**config.mk**
```make
export PLATFORM = asap7
export DESIGN_NAME = fetch_queue_unit
export DESIGN_NICKNAME = d
export VERILOG_FILES = /design/src/rtl/fetch_queue_unit.sv
export SDC_FILE = /design/constraint.sdc
export NUM_CORES = 1
export LEC_CHECK = 0
export BUFFER_PORTS_ARGS = -buffer_cell BUFx2_ASAP7_75t_R
export CORE_MARGIN = 1
export CORE_UTILIZATION = 45
export CORNER = BC
export CTS_CLUSTER_SIZE = 10
export DETAILED_ROUTE_END_ITERATION = 7
export PLACE_DENSITY = 0.67
export SLEW_MARGIN = 20
export SYNTH_ARGS = -nofsm -noshare
export SYNTH_HDL_FRONTEND = slang
export SYNTH_SLANG_ARGS = --single-unit
```
**constraint.sdc**
```tcl
# times in ps, capacitances in fF
create_clock -name clk -period 238 [get_ports clk]
set_input_delay 71.4 -clock clk [delete_from_list [all_inputs] [get_ports clk]]
set_output_delay 71.4 -clock clk [all_outputs]
set_load 10 [all_outputs]
```
**src/rtl/fetch_queue_unit.sv**
```systemverilog
// Instruction fetch front end: owns the PC, issues req/ack reads to instruction
// memory and buffers {instruction, pc} pairs in a DEPTH-entry prefetch queue.
module fetch_queue_unit #(
  parameter int          ADDR_W   = 8,
  parameter int          INST_W   = 8,
  parameter int          DEPTH    = 4,
  parameter int unsigned RESET_PC = 0
) (
  input  logic                     clk,
  input  logic                     reset,
  output logic                     mem_req,
  output logic [ADDR_W-1:0]        mem_addr,
  input  logic                     mem_ack,
  input  logic [INST_W-1:0]        mem_rdata,
  output logic                     inst_valid,
  output logic [INST_W-1:0]        inst,
  output logic [ADDR_W-1:0]        inst_pc,
  input  logic                     inst_ready,
  input  logic                     redirect,
  input  logic [ADDR_W-1:0]        redirect_target,
  output logic [$clog2(DEPTH):0]   count,
  output logic                     dbgState
);

  localparam int PTR_W = $clog2(DEPTH);
  localparam int CNT_W = PTR_W + 1;

  typedef enum logic {FETCH = 1'b0, STALL = 1'b1} stateE;

  stateE             state;
  logic [ADDR_W-1:0] fetchPc;
  logic [PTR_W-1:0]  headPtr;
  logic [PTR_W-1:0]  tailPtr;
  logic [INST_W-1:0] qInst [DEPTH];
  logic [ADDR_W-1:0] qPc   [DEPTH];

  logic              push;
  logic              pop;
  logic [CNT_W-1:0]  countNext;
  logic              nextFetch;

  // Handshakes: a memory read completes when mem_req & mem_ack (rdata valid that
  // cycle); a queue entry is consumed when inst_valid & inst_ready. Redirect
  // overrides both, so nothing transfers in a redirect cycle.
  assign push = mem_req & mem_ack & ~redirect;
  assign pop  = inst_valid & inst_ready & ~redirect;

  always_comb begin
    countNext = count;
    if (redirect)
      countNext = '0;
    else
      countNext = count + CNT_W'(push) - CNT_W'(pop);
  end

  // Keep requesting unless this cycle's update leaves the queue full.
  assign nextFetch = redirect || (countNext != CNT_W'(DEPTH));

  always_ff @(posedge clk or posedge reset) begin
    if (reset) begin
      state   <= FETCH;
      mem_req <= 1'b0;
      fetchPc <= ADDR_W'(RESET_PC);
      headPtr <= '0;
      tailPtr <= '0;
      count   <= '0;
      for (int i = 0; i < DEPTH; i++) begin
        qInst[i] <= '0;
        qPc[i]   <= '0;
      end
    end else begin
      count   <= countNext;
      state   <= nextFetch ? FETCH : STALL;
      mem_req <= nextFetch;
      if (redirect) begin
        headPtr <= '0;
        tailPtr <= '0;
        fetchPc <= redirect_target;
      end else begin
        if (push) begin
          qInst[tailPtr] <= mem_rdata;
          qPc[tailPtr]   <= fetchPc;
          tailPtr        <= tailPtr + 1'b1;
          fetchPc        <= fetchPc + 1'b1;
        end
        if (pop)
          headPtr <= headPtr + 1'b1;
      end
    end
  end

  assign mem_addr   = fetchPc;
  assign inst_valid = (count != '0);
  assign inst       = inst_valid ? qInst[headPtr] : '0;
  assign inst_pc    = inst_valid ? qPc[headPtr]   : '0;
  assign dbgState   = (state == STALL);

endmodule
```
==> reports/results.txt <==
status: finished with violations
failing checks: negative setup slack
Vias/cell: 6.49
maximum VDD drop: 11.0 mV
Post-Route Setup TNS: -479 ps
CTS buffer count: 9
routability cong.: 0.513
reg2reg start: count[2]
CP required: 167 ps
Synthesis Warnings: 1
first-pass GRT wire length: 1980 um
CP Capture Point: inst_pc[6]
worst path cell trace: BUFx6f > BUFx6f > NAND2x1 > OA211x2 > OA21x2 > BUFx6f
Avg Inst Size Synth: 0.144 um^2
Syn Inst Count: 437
PortBufs: 50
Post-DP Area: 73.0 um^2
startpoint class of the critical path: flip-flop
largest net degree at the start of global routing: 33
most frequent cells in the layout: NAND2x1, DFFASRHQNx1, TIEHIx1
core footprint: 137 um^2
Max-slew headroom: 0.753
mapped cell area: 62.9 um^2
H-tree Lvls: 3
Pre-antenna DRT Iters: 2
Levels on crit path: 6
Die W: 13.8 um
total congestion overflow: 0
async set-reset flop share out of synthesis: 1.00
cells on worst reg2reg path: 9
flops & latches, synth: 81
Pwr Total: 0.00298 W
Leakage: 42.3 nW
r2r endpoint: dbgState
Max Root-Sink Buffers: 2
endpoints failing hold: 0
DP Cell Count: 648
number of global-route vias before repair: 4097
Critical path origin: headPtr[0]
Antenna Nets Post-Route: 0
Arr. time, crit path: 199 ps
Tightest Hold Check Type: input port to async pin
RSZ-0062 raised after global routing: true
DRC Markers: 0
clk sinks: 81
CP dominant cell by count: BUFx6f
sequential cell area fraction in the yosys report: 0.488
non-filler instance count after layout: 670
Area contributors post-synth: DFFASRHQNx1, NAND2x1, OA21x2, OA211x2, INVx1
crit-path max cell delay: 44 ps
delay-heaviest family, CP: buffers and inverters
Final period util: 1.14
Hold-fix buffers, CTS: 0
chip height: 13.8 um
Clock Skew: 3.03 ps
share of post-route cells with drive strength above 1: 0.413
fin nets: 601
vias post-DR: 4349
die area: 191 um^2
largest area contributor in the netlist: DFFASRHQNx1
# rows: 43
Place WS: -20.4 ps
DRT iter0 DRCs: 82
Initial Util: 0.461
CP Class: flip-flop to output port
IO Pins: 51
Antenna Cells: 0
cell area power density: 38400 mW/mm^2
CP max stage cell: DFFASRHQNx1
Final Worst Setup Slack: -32.4 ps
hpwl dp: 753 um
Netlist cell types: 25
worst skew pair latency: 47 ps
GRT Overall Usage: 0.0796
drt total wl: 1210 um
commonest non-fill, non-tap cell in the layout: NAND2x1
Most used DFF post-synth: DFFASRHQNx1
fin crit period: 270 ps
Synth top area share: 0.488
achievable frequency: 3.70 GHz
CTS tree: built
endpoints failing setup: 16
Reg2Reg Setup Slack: 3 ps
clock root buffer: BUFx4
crit path max fanout: 7
Slew @ Worst Pin: 79.1 ps
CP endpoint kind: output port
Filler cells: 735
crit path buf inv count: 3
max-slew violations: 0
post-route design area: 77.5 um^2
Max-Cap Viols: 0
Layout area overhead: 23.1%
Wirelength per Cell: 1.80 um
Worst-path clk slew: 18 ps
## logic make-up (layout without fill, tap and decap cells)
group | Yosys count | in the layout | synth area share
flip-flops | 81 | 81 | 0.488
buffers and inverters | 82 | 149 | 0.0744
other | 1 | 81 | 0.000695
XOR/XNOR | 11 | 11 | 0.0280
AND/OR/NAND/NOR | 134 | 134 | 0.191
AO/OA/AOI/OAI | 127 | 127 | 0.215
adder cells (fa/ha/maj) | 1 | 1 | 0.00324
## worst min-delay path by stage
stage | from | to | slack (ps)
floorplan | qInst[0] | qInst[0] | 47
global placement | qInst[23] | qInst[23] | 48
detailed placement | qPc[2] | qPc[2] | 48
CTS | reset | mem_addr[4] | 37
global route | reset | mem_addr[3] | 36
finish | reset | mem_addr[4] | 35
## per-layer routing
metal	routed length (um)	share of wire	global-route usage
M3	596	0.49	0.156
M5	32	0.027	0.0262
M2	468	0.39	0.189
M6	0	0	0
M7	0	0	0
M4	109	0.090	0.0188
## metrics by stage
stage | util | hold slack, ps
after global routing | 0.567 | 35.8
after detailed placement | 0.534 | 48.0
final | 0.567 | 35.4
after global placement | 0.534 | 47.7
after CTS | 0.566 | 36.7
after floorplan | - | 46.9
## layout make-up
cell class              instances  area [um^2]  share of cell area
multi-input cells             273         27.8               0.359
tie cells                      81         3.54              0.0457
well taps                      86         2.51              0.0324
clock inverters                 1       0.0729            0.000941
flip-flops and latches         81         30.7               0.396
repair buffers                 80         8.65               0.112
inverters                      53         2.39              0.0309
clock buffers                  15         1.82              0.0235
## cell usage after synthesis, types with 3 or more instances
cell type	n
NAND2x1	97
OR4x1	3
OA211x2	33
OR3x1	6
AO21x1	9
NOR2x1	3
OA21x2	80
DFFASRHQNx1	81
BUFx2	21
BUFx3	4
OR5x1	7
INVx1	52
AND3x1	5
XNOR2x2	10
BUFx4f	4
AND2x2	11
OAI21x1	3
## state kept, by name (all words and copies together) (netlist names)
signal    flops
dbgState      1
mem_req       1
mem_addr      8
qInst        32
qPc          32
headPtr       2
count         3
tailPtr       2
## where the power goes
group,internal [W],switching (W),leakage (nW)
Clock,0.000188,0.000170,1.51
Combinational,0.000827,0.000805,30.9
Sequential,0.000815,0.000175,9.86
Total,0.00183,0.00115,42.3
## what timing repair did
action	4_1_cts	5_1_grt
gates resized for setup	64	2
cloned	3	0
setup buffers	2	1
pin swaps	2	8
setup endpoints to repair	17	20
No activity file was read; power rests on OpenSTA's default activity.
